--- src/rtl/uart_pkt_tx.sv ---
// Byte-FIFO-fed UART transmitter: 8 data bits, LSB first, 1 or 2 stop bits, four selectable baud rates.
// Queued bytes go out back-to-back. A write to a full FIFO is dropped and sets a sticky overflow flag.
module uart_pkt_tx #(
  parameter int FIFO_DEPTH = 8,
  parameter int STOP_BITS  = 1,
  parameter int DIV_110    = 109091,
  parameter int DIV_600    = 20000,
  parameter int DIV_2400   = 5000,
  parameter int DIV_9600   = 1250
) (
  input  logic                          clk,
  input  logic                          nrst,
  input  logic [1:0]                    baud,
  input  logic                          wr_en,
  input  logic [7:0]                    wr_data,
  output logic                          tx,
  output logic                          full,
  output logic                          empty,
  output logic [$clog2(FIFO_DEPTH):0]   count,
  output logic                          busy,
  output logic                          idle,
  output logic                          overflow
);

  localparam int AW = $clog2(FIFO_DEPTH);
  localparam int CW = AW + 1;

  typedef enum logic [1:0] {S_IDLE, S_START, S_DATA, S_STOP} state_e;

  state_e          state_q, state_d;
  logic [16:0]     div_q, div_d;
  logic [16:0]     cnt_q, cnt_d;
  logic [2:0]      bit_idx_q, bit_idx_d;
  logic [7:0]      shift_q, shift_d;
  logic            tx_q, tx_d;
  logic            pop;

  logic [7:0]      mem_q [FIFO_DEPTH];
  logic [AW-1:0]   wr_ptr_q, rd_ptr_q;
  logic [CW-1:0]   count_q;
  logic            overflow_q;
  logic            full_w, empty_w, push, bit_end;

  function automatic logic [16:0] div_sel(input logic [1:0] b);
    case (b)
      2'b00:   return 17'(DIV_110);
      2'b01:   return 17'(DIV_600);
      2'b10:   return 17'(DIV_2400);
      default: return 17'(DIV_9600);
    endcase
  endfunction

  assign full_w  = (count_q == CW'(FIFO_DEPTH));
  assign empty_w = (count_q == '0);
  // A write while full is dropped even if a pop frees a slot on the same edge.
  assign push    = wr_en && !full_w;
  assign bit_end = (cnt_q == div_q - 17'd1);

  // NOTE: sequential state uses non-blocking assignments so every flop samples pre-edge values.
  always_ff @(posedge clk or negedge nrst) begin
    if (!nrst) begin
      state_q   <= S_IDLE;
      div_q     <= '0;
      cnt_q     <= '0;
      bit_idx_q <= '0;
      shift_q   <= '0;
      tx_q      <= 1'b1;
    end else begin
      state_q   <= state_d;
      div_q     <= div_d;
      cnt_q     <= cnt_d;
      bit_idx_q <= bit_idx_d;
      shift_q   <= shift_d;
      tx_q      <= tx_d;
    end
  end

  // NOTE: every signal gets a default first so no path through the case can infer a latch.
  always_comb begin
    state_d   = state_q;
    div_d     = div_q;
    cnt_d     = cnt_q + 17'd1;
    bit_idx_d = bit_idx_q;
    shift_d   = shift_q;
    tx_d      = tx_q;
    pop       = 1'b0;
    case (state_q)
      S_IDLE: begin
        cnt_d = '0;
        tx_d  = 1'b1;
        if (!empty_w) begin
          state_d = S_START;
          pop     = 1'b1;
          shift_d = mem_q[rd_ptr_q];
          div_d   = div_sel(baud);
          tx_d    = 1'b0;
        end
      end
      S_START: begin
        if (bit_end) begin
          state_d   = S_DATA;
          cnt_d     = '0;
          bit_idx_d = '0;
          tx_d      = shift_q[0];
        end
      end
      S_DATA: begin
        if (bit_end) begin
          cnt_d = '0;
          if (bit_idx_q == 3'd7) begin
            state_d   = S_STOP;
            bit_idx_d = '0;
            tx_d      = 1'b1;
          end else begin
            bit_idx_d = bit_idx_q + 3'd1;
            shift_d   = shift_q >> 1;
            tx_d      = shift_q[1];
          end
        end
      end
      default: begin
        // Stop bits are counted one DIV at a time so the 17-bit counter never overflows.
        if (bit_end) begin
          cnt_d = '0;
          if (bit_idx_q == 3'(STOP_BITS - 1)) begin
            bit_idx_d = '0;
            if (!empty_w) begin
              state_d = S_START;
              pop     = 1'b1;
              shift_d = mem_q[rd_ptr_q];
              div_d   = div_sel(baud);
              tx_d    = 1'b0;
            end else begin
              state_d = S_IDLE;
            end
          end else begin
            bit_idx_d = bit_idx_q + 3'd1;
          end
        end
      end
    endcase
  end

  always_comb begin
    tx       = tx_q;
    busy     = (state_q != S_IDLE);
    idle     = (state_q == S_IDLE) && empty_w;
    full     = full_w;
    empty    = empty_w;
    count    = count_q;
    overflow = overflow_q;
  end

  always_ff @(posedge clk or negedge nrst) begin
    if (!nrst) begin
      wr_ptr_q   <= '0;
      rd_ptr_q   <= '0;
      count_q    <= '0;
      overflow_q <= 1'b0;
    end else begin
      if (push) wr_ptr_q <= wr_ptr_q + AW'(1);
      if (pop)  rd_ptr_q <= rd_ptr_q + AW'(1);
      case ({push, pop})
        2'b10:   count_q <= count_q + CW'(1);
        2'b01:   count_q <= count_q - CW'(1);
        default: count_q <= count_q;
      endcase
      if (wr_en && full_w) overflow_q <= 1'b1;
    end
  end

  // NOTE: storage has no reset; the pointers and count define which entries are valid.
  always_ff @(posedge clk) begin
    if (push) mem_q[wr_ptr_q] <= wr_data;
  end

endmodule

--- config.mk ---
export PLATFORM = asap7
export DESIGN_NAME = uart_pkt_tx
export DESIGN_NICKNAME = d
export VERILOG_FILES = /design/src/rtl/uart_pkt_tx.sv
export SDC_FILE = /design/constraint.sdc
export NUM_CORES = 1
export LEC_CHECK = 0
export BUFFER_PORTS_ARGS = -buffer_cell BUFx4_ASAP7_75t_R
export CAP_MARGIN = 25
export CORE_ASPECT_RATIO = 0.5
export CORE_UTILIZATION = 40
export CORNER = TC
export DETAILED_ROUTE_END_ITERATION = 8
export GPL_TIMING_DRIVEN = 1
export PLACE_DENSITY = 0.56
export SLEW_MARGIN = 40
export SYNTH_ARGS = -nofsm -noshare
export SYNTH_HDL_FRONTEND = slang
export SYNTH_SLANG_ARGS = --single-unit
--- constraint.sdc ---
# times in ps, capacitances in fF
create_clock -name clk -period 565 [get_ports clk]
set_input_delay 113 -clock clk [delete_from_list [all_inputs] [get_ports clk]]
set_output_delay 113 -clock clk [all_outputs]
set_load 1 [all_outputs]
==> summary.md, run 1 <==
| Metric | Value |
|---|---|
| Post-cts resize count | 0 |
| Pre-CTS setup slack | 51.65 ps |
| WL/cell | between 2 and 2.5 um |
| Share of cells above drive strength 1 | 0.2619 |
| Final period util | 0.9193 |
| Via count | just under 6000 |
| Placed cell area | roughly 94 um^2 |
| Worst-skew pair later-pin latency | 86 ps |
| Synth Warn # | 1 |
| Synth area leader | DFFASRHQNx1 |
| IO buf count | 22 |
| DRT antenna net count | 0 |
| Vias/cell | around 7.3 |
| WP data arrival | 583 ps |
| Worst min-delay path class | primary input to async pin |
| ANT cells | 0 |
| Setup TNS | 0 ps |
| Final clock skew | 6.743 ps |
| Hold Violations, Final | 0 |
| Post-synth top area share | 0.2206 |
| Critical Path RT | 628 ps |
| Mean post-synth cell area | 0.1356 um^2 |
| RSZ-0062 raised after global routing | false |
| Final hold slack | 49.35 ps |
| Total Power | 1.066 mW |
| Post-DP HPWL | 1.132 mm |
| NumNets Final | 734 |
| DRT Wirelength | 1.734 mm |
| Die width | approximately 23 um |
| Sink Count | approximately 120 |
| Top-count cell post-synth | AO21x1 |
| Fmax | a little under 2 GHz |
| Critical path class | register to register |
| Worst-case clock buffer depth | 2 |
| Clock slew at reported path FFs | 14 ps |
| CP max FO | 9 |
| Synth Cell Area | 89.38 um^2 |
| Rel. slew slack | 0.4862 |
| Finished Cell Area | between 90 and 100 um^2 |
| Synth async-reset ratio | 0.4483 |
| Hold_buf cts | 0 |
| # DRC | 0 |
| Final Util | 0.4587 |
| Outcome | finished, final reports clean |
| Root buffer cell | BUFx4 |
| Pleak | 80.92 nW |
| Die area | 290.9 um^2 |
| Largest net degree at the start of global routing | 53 |
| Final Max Tran Viols | 0 |
| Seq/Total Area, Yosys | 0.4294 |
| GRT Total Usage | 0.07453 |
| Std cell rows | 38 |
| Ports | 23 |
| Drt pass-1 iters | 4 |
| Grt ovf | 0 |
| Critical path endpoint category | register |
| Final Setup Violations | 0 |
| Die height | 12.57 um |
| Post-Synthesis Cells | 659 |
| Synth Register Bits | 116 |
| First-pass GRT wire length | 2.735 mm |
| Area grow syn2layout | 10.90% |
| Post-synth top cells | 119 x AO21x1, 76 x NOR2x1, 64 x DFFHQNx1 |
| Post-synth top flop | DFFHQNx1 |
| H-tree Lvls | 4 |
| Final WS setup | approximately 46 ps |
| Distinct cells, synth | 39 |
| CTS tree | built |
| Non-filler cells, final | approximately 810 |
| Worst Tran Pin Value | 164.4 ps |
| Pwr per Cell Area | 10750 nW/um^2 |
| Top cells by area, synth | DFFASRHQNx1 22%, DFFHQNx1 21%, AO21x1 12%, NOR2x1 7.4%, AND2x2 4.0% |
| Core ar. | 216.1 um^2 |
| Detailed Route Iter0 Violations | roughly 130 |
| Post-CTS Setup Bufs | 0 |
| Crit path time final | between 500 and 600 ps |
| Max-cap violations | 0 |
| CTS Buf Count | 17 |
| Worst setup SP type | register |
| Placed Cells | 777 |
| Vias in the first global route | 5309 |
| Initial core utilization | 0.4136 |
| Gpl congestion | about 0.54 |
| Peak supply drop | 3.160 mV |
==> report_power, final <==
group / total (mW) / internal (mW) / switching, mW
combinational: 0.324 / 0.188 / 0.136
sequential: 0.447 / 0.377 / 0.0696
clock: 0.295 / 0.188 / 0.107
total: 1.07 / 0.753 / 0.313
==> final cells by class <==
cell class	instances	area, um^2
Clock buffer	26	5.059
Clock inverter	6	0.4666
Fill cell	1112	117.0
Inverter	36	1.575
Multi-Input combinational cell	468	46.23
Sequential cell	116	38.37
Tap cell	76	2.216
Tie cell	52	2.274
Timing Repair Buffer	29	2.916
==> final timing paths <==
check / endpoint / slack [ps] / cells past startpoint / startpoint
max reg2reg: count[1]$_DFFE_PN0P_ / 46 / 10 / div_q[12]$_DFFE_PN0P_
min: cnt_q[9]$_DFF_PN0_ / 49 / 1 / nrst
min in group clk: div_q[9]$_DFFE_PN0P_ / 54 / 2 / baud[0]
max: count[1]$_DFFE_PN0P_ / 46 / 10 / div_q[12]$_DFFE_PN0P_
max in group asynchronous: tx$_DFFE_PN1P_ / 441 / 1 / nrst
min reg2reg: shift_q[7]$_DFFE_PN0P_ / 57 / 1 / shift_q[7]$_DFFE_PN0P_
==> placed cells by master, fill, tap and decap left out, types with 13 or more instances in the layout <==
cell type    count
OA211x2         17
OR2x2           24
DFFASRHQNx1     52
AO21x1         119
OR3x1           23
XNOR2x2         14
DFFHQNx1        64
TIEHIx1         52
BUFx4           23
AND3x1          30
NAND2x1         26
AND2x2          41
BUFx10          18
NOR2x1          76
AOI21x1         13
OA21x2          17
INVx1           36
==> state kept, by name, summed over array words and instances, names as in the netlist <==
name,flops
bit_idx_q,3
cnt_q,17
div_q,10
rd_ptr_q,3
tx,1
mem_q,64
count,4
overflow,1
shift_q,8
state_q,2
wr_ptr_q,3
==> routing by layer <==
metal | vias up | wire [um] | track usage
M7 | - | 0 | 0
M6 | 0 | 0 | 0
M5 | 0 | 33 | 0.01947
M4 | 38 | 92 | 0.02527
M3 | 211 | 802 | 0.1349
M2 | 3330 | 806 | 0.1867
M1 | 2322 | - | -
==> critical path: stages (launching register included) <==
cell	delay (ps)
DFFASRHQNx1	73
AND3x1	62
AND4x2	56
NOR3x1	23
OR5x1	53
OR5x1	57
AOI211x1	27
FAx1	75
INVx1	19
OR3x1	18
AND4x2	33
==> cell families (layout without fill, tap and decap cells) <==
logic type / after synthesis / in the layout / share of synthesized area
xor+xnor: 24 / 24 / 0.04323
buf+inv: 74 / 97 / 0.05285
other cells: 1 / 52 / 0.0004894
fa+ha+maj: 1 / 1 / 0.002284
flops: 116 / 116 / 0.4294
compound gates: 190 / 190 / 0.2124
simple gates: 253 / 253 / 0.2594
Note: power is estimated with default switching activity, not from simulation.
==> run 2, diff against run 1 <==
Settings changed: CORE_MARGIN from default to 2.5, CTS_CLUSTER_DIAMETER from default to 15, GPL_TIMING_DRIVEN 1 to 0.
==> run 2 against run 1 <==
Net effect: setup slack lost 1.9 ps; utilization rose by 1.3 points; combinational power grew 4%; sequential power about the same; highest routed layer unchanged; clock skew is 0.49 ps lower; largest cell class unchanged; count of clock-buffer cells in the layout is 2 lower; first-iteration DRC count is 10% lower; maximum frequency is 0.37% lower.
==> summary.md, run 2 (same netlist as run 1, synthesis figures left out) <==
| Metric | Value |
|---|---|
| GRT Total Usage | 0.05503 |
| Total Power | 1.091 mW |
| Pleak | 85.80 nW |
| Die area | 407.0 um^2 |
| Worst Tran Pin Value | roughly 140 ps |
| Hold Violations, Final | 0 |
| CP max FO | 9 |
| Commonest cells after routing, fill and taps aside | 119 x AO21x1, 76 x NOR2x1, 64 x DFFHQNx1, 52 x DFFASRHQNx1, 52 x TIEHIx1 |
| Final clock skew | 6.252 ps |
| Post-cts resize count | 0 |
| DRT antenna net count | 0 |
| # DRC | 0 |
| Largest Register | mem_q |
| Critical Path RT | 628 ps |
| CTS tree | built |
| Fmax | 1.918 GHz |
| Final Setup Violations | 0 |
| Worst min-delay path class | primary input to async pin |
| Worst-case clock buffer depth | 2 |
| Footprint of the multi-input gates | between 40 and 50 um^2 |
| Std cell rows | 38 |
| Critical path endpoint category | register |
| WP data arrival | roughly 600 ps |
| Outcome | finished, final reports clean |
| Core ar. | 216.1 um^2 |
| NumNets Final | 765 |
| Initial core utilization | 0.4136 |
| Largest registers | mem_q: 64 flops, cnt_q: 17 flops, div_q: 10 flops |
| ANT cells | 0 |
| Die width | 26.14 um |
| IO buf count | 22 |
| Die height | between 15 and 20 um |
| Root buffer cell | BUFx4 |
| Hold_buf cts | 0 |
| H-tree Lvls | 4 |
| Peak supply drop | 2.907 mV |
| Max reg flops | 64 |
| Grt ovf | 0 |
| CTS Buf Count | 17 |
| Post-DP HPWL | 1.284 mm |
| Gpl congestion | approximately 0.53 |
| Vias in the first global route | between 5000 and 6000 |
| RSZ-0062 raised after global routing | false |
| Area grow syn2layout | 14.00% |
| First-pass GRT wire length | 2.873 mm |
| Share of cells above drive strength 1 | 0.2910 |
| Crit path time final | 521.3 ps |
| Via count | around 6000 |
| Final period util | 0.9227 |
| Sink Count | 116 |
| Post-CTS Setup Bufs | 0 |
| Filler cells | 1153 |
| Worst-skew pair later-pin latency | 86 ps |
| Register Area | 38.37 um^2 |
| WL/cell | 2.164 um |
| Critical path class | register to register |
| Worst setup SP type | register |
| Setup TNS | 0 ps |
| Vias/cell | 7.118 |
| Ports | 23 |
| Largest net degree at the start of global routing | 53 |
| Clock slew at reported path FFs | between 10 and 15 ps |
| Max-cap violations | 0 |
| Final Max Tran Viols | 0 |
| Pwr per Cell Area | 10710 nW/um^2 |
| Detailed Route Iter0 Violations | 116 |
| DRT Wirelength | about 1.8 mm |
| Commonest non-fill, non-tap cell in the layout | AO21x1 |
| Rel. slew slack | 0.5570 |
| Drt pass-1 iters | 4 |
[run 2: cell count changes in the layout (fill, tap and decap cells not counted)]
cell / change
BUFx10: +2
INVx5: +2
BUFx2: +28
BUFx3: -5
INVx3: -2
INVx6: +1
BUFx6f: +4
[run 2: layout make-up]
type | instances | share of cell area
multi-input combinational | 468 | 0.4538
tie | 52 | 0.02232
clock buffer | 24 | 0.05080
inverter | 36 | 0.01546
tap | 76 | 0.02175
buffer | 38 | 0.03091
sequential | 116 | 0.3766
clock inverter | 7 | 0.006297
timing repair buffer | 22 | 0.02204
[run 2: critical path, stage by stage, from the launching register on]
cell	delay [ps]
DFFASRHQNx1	59
BUFx6f	25
AND3x1	29
BUFx6f	22
AND4x2	47
NOR3x1	23
OR5x1	54
OR5x1	62
AOI211x1	32
FAx1	75
INVx1	19
OR3x1	18
AND4x2	33
[run 2: path summary, 6_finish.rpt]
| kind | startpoint | to | slack, ps | cells past startpoint |
|---|---|---|---|---|
| min in group clk | baud[0] | div_q[9]$_DFFE_PN0P_ | 56 | 2 |
| max reg2reg | div_q[15]$_DFFE_PN0P_ | count[1]$_DFFE_PN0P_ | 44 | 12 |
| min | nrst | cnt_q[10]$_DFF_PN0_ | 49 | 1 |
| max | div_q[15]$_DFFE_PN0P_ | count[1]$_DFFE_PN0P_ | 44 | 12 |
| max in group asynchronous | nrst | tx$_DFFE_PN1P_ | 443 | 1 |
| min reg2reg | shift_q[7]$_DFFE_PN0P_ | shift_q[7]$_DFFE_PN0P_ | 57 | 1 |
[run 2: per-stage QoR]
step	setup WS (ps)	instance area, um^2	hold WS, ps	util	instances
floorplan	84.38	91.61	54.67	-	710
global placement	52.07	96.07	56.66	0.4446	808
detailed placement	50.53	96.07	56.93	0.4446	808
CTS	45.80	101.9	50.37	0.4715	839
global route	32.06	101.9	47.20	0.4715	839
finish	43.69	101.9	48.72	0.4715	839
[run 2: per-layer routing]
layer / vias up / track usage / routed length [um]
M7: - / 0 / 0
M6: 0 / 0 / 0
M5: 0 / 0.01388 / 41
M4: 33 / 0.01776 / 98
M3: 190 / 0.1024 / 851
M2: 3368 / 0.1340 / 824
M1: 2381 / - / -
[run 2: power by group]
part	internal, mW	total [mW]	switching (mW)
clock network	0.198	0.310	0.112
registers	0.377	0.444	0.0671
logic	0.194	0.337	0.143
total	0.769	1.09	0.322
==> run 3, diff against run 2 <==
Settings changed: MAX_ROUTING_LAYER from default to M5.
==> run 3 against run 2 <==
Net effect: global-route usage up 1.7 points; setup slack better by 3.4 ps; critical endpoint unchanged; design area unchanged; sequential share of layout area unchanged; count of clock-buffer cells in the layout unchanged; cell count unchanged; largest cell class unchanged; flip-flop and latch count unchanged; worst hold slack worse by 0.19 ps; combinational power about the same; wire length about the same.
==> summary.md, run 3 (same netlist as run 1, synthesis figures left out) <==
| Metric | Value |
|---|---|
| Outcome | finished, final reports clean |
| Ports | 23 |
| Hold_buf cts | 0 |
| WP data arrival | slightly below 600 ps |
| Die width | 26.14 um |
| R2r setup slk | 47 ps |
| Std cell rows | 38 |
| IO buf count | 22 |
| ANT cells | 0 |
| Drt pass-1 iters | 4 |
| Filler cells | approximately 1200 |
| CTS Buf Count | 17 |
| Die area | 407.0 um^2 |
| Crit path time final | just over 500 ps |
| Clock slew at reported path FFs | 15 ps |
| Critical path class | register to register |
| Delay-heaviest family, CP | simple AND/OR/NAND/NOR gates |
| Grt ovf | 0 |
| Area grow syn2layout | 14.00% |
| Non-filler cells, final | 839 |
| Post-cts resize count | 0 |
| Setup TNS | 0 ps |
| Pleak | 85.80 nW |
| CP Cell Sequence | BUFx6f > AND3x1 > BUFx6f > AND4x2 > NOR3x1 > OR5x1 > OR5x1 > AOI211x1 > FAx1 > INVx1 > OR3x1 > AND4x2 |
| Sink Count | 116 |
| First-pass GRT wire length | 2.873 mm |
| DRT antenna net count | 0 |
| CP peak stage delay | 75 ps |
| Commonest cells after routing, fill and taps aside | 119 x AO21x1, 76 x NOR2x1, 64 x DFFHQNx1, 52 x DFFASRHQNx1, 52 x TIEHIx1 |
| Critical Path RT | 629 ps |
| Largest registers | mem_q: 64 flops, cnt_q: 17 flops, div_q: 10 flops |
| Core ar. | 216.1 um^2 |
| Initial core utilization | 0.4136 |
| CP max FO | 9 |
| Final hold slack | 48.53 ps |
| Vias in the first global route | 5575 |
| Share of cells above drive strength 1 | 0.2910 |
| Max reg flops | 64 |
| Detailed Route Iter0 Violations | 67 |
| Crit-path slowest cell | FAx1 |
| Rel. slew slack | 0.5527 |
| Die height | 15.57 um |
| Post-CTS Setup Bufs | 0 |
| Commonest non-fill, non-tap cell in the layout | AO21x1 |
| Largest net degree at the start of global routing | between 50 and 60 |
| Final Max Tran Viols | 0 |
| Pwr per Cell Area | 10700 nW/um^2 |
| Final period util | 0.9167 |
| GRT Total Usage | 0.07160 |
| Final clock skew | 7.775 ps |
| Placed Cells | 808 |
| Critical path endpoint category | register |
| Worst setup SP type | register |
| Final Setup Violations | 0 |
| CP bufs+invs | 3 |
| Worst min-delay path class | primary input to async pin |
| Largest Register | mem_q |
| Worst-case clock buffer depth | 2 |
| RSZ-0062 raised after global routing | false |
| H-tree Lvls | 4 |
| NumNets Final | 765 |
| Fmax | 1.931 GHz |
| Vias/cell | 7.069 |
| Peak supply drop | between 2 and 3 mV |
| Hold Violations, Final | 0 |
| CTS tree | built |
| Worst Tran Pin Value | 143.1 ps |
| Gpl congestion | between 0.5 and 0.6 |
| Via count | 5931 |
| # DRC | 0 |
| Root buffer cell | BUFx4 |
| DRT Wirelength | 1.815 mm |
| Final Util | 0.4715 |
| WL/cell | 2.163 um |
| Worst-skew pair later-pin latency | 87 ps |
| Post-DP HPWL | 1.284 mm |
| Max-cap violations | 0 |
==> run 3: cell counts in the layout (fill, tap and decap cells not counted) <==
No cell type changed its count.
==> run 3: worst register-to-register path, stage by stage (launching register included) <==
cell,delay (ps)
DFFASRHQNx1,59
BUFx6f,25
AND3x1,30
BUFx6f,22
AND4x2,48
NOR3x1,23
OR5x1,54
OR5x1,62
AOI211x1,31
FAx1,75
INVx1,19
OR3x1,18
AND4x2,33
==> run 3: worst paths after layout <==
path | cells after the start | to | start
setup / recovery | 12 | count[1]$_DFFE_PN0P_ | div_q[15]$_DFFE_PN0P_
hold / removal | 1 | cnt_q[10]$_DFF_PN0_ | nrst
setup reg to reg | 12 | count[1]$_DFFE_PN0P_ | div_q[15]$_DFFE_PN0P_
hold reg to reg | 1 | shift_q[7]$_DFFE_PN0P_ | shift_q[7]$_DFFE_PN0P_
max in group asynchronous | 1 | tx$_DFFE_PN1P_ | nrst
min in group clk | 2 | div_q[9]$_DFFE_PN0P_ | baud[0]
==> run 3: cell type report <==
class | count | area (um^2) | share of cell area
tie cells | 52 | 2.274 | 0.02232
plain buffers | 38 | 3.149 | 0.03091
repair buffers | 22 | 2.245 | 0.02204
inverters | 36 | 1.575 | 0.01546
well taps | 76 | 2.216 | 0.02175
multi-input cells | 468 | 46.23 | 0.4538
clock inverters | 7 | 0.6415 | 0.006297
clock buffers | 24 | 5.176 | 0.05080
flip-flops and latches | 116 | 38.37 | 0.3766
==> run 3: power by group <==
group | leakage, nW | switching, mW | internal [mW] | total (mW)
Sequential | 23.6 | 0.0672 | 0.377 | 0.444
Clock | 8.59 | 0.111 | 0.198 | 0.309
Combinational | 53.6 | 0.142 | 0.194 | 0.337
Total | 85.8 | 0.321 | 0.769 | 1.09
==> run 3: stage by stage <==
stage               area, um^2  worst slack, ps  power [mW]
detailed placement       96.07            50.47      0.7875
CTS                      101.9            45.72       1.095
global placement         96.07            52.00      0.7855
finish                   101.9            47.05       1.090
floorplan                91.61            84.38      0.7367
global route             101.9            32.38       1.127
==> run 3: layer usage <==
metal | GRT usage | up-vias | wire, um
M1 | - | 2381 | -
M2 | 0.1339 | 3322 | 817
M3 | 0.1025 | 196 | 847
M4 | 0.01776 | 32 | 108
M5 | 0.01379 | 0 | 41
M6 | - | 0 | 0
M7 | - | - | 0
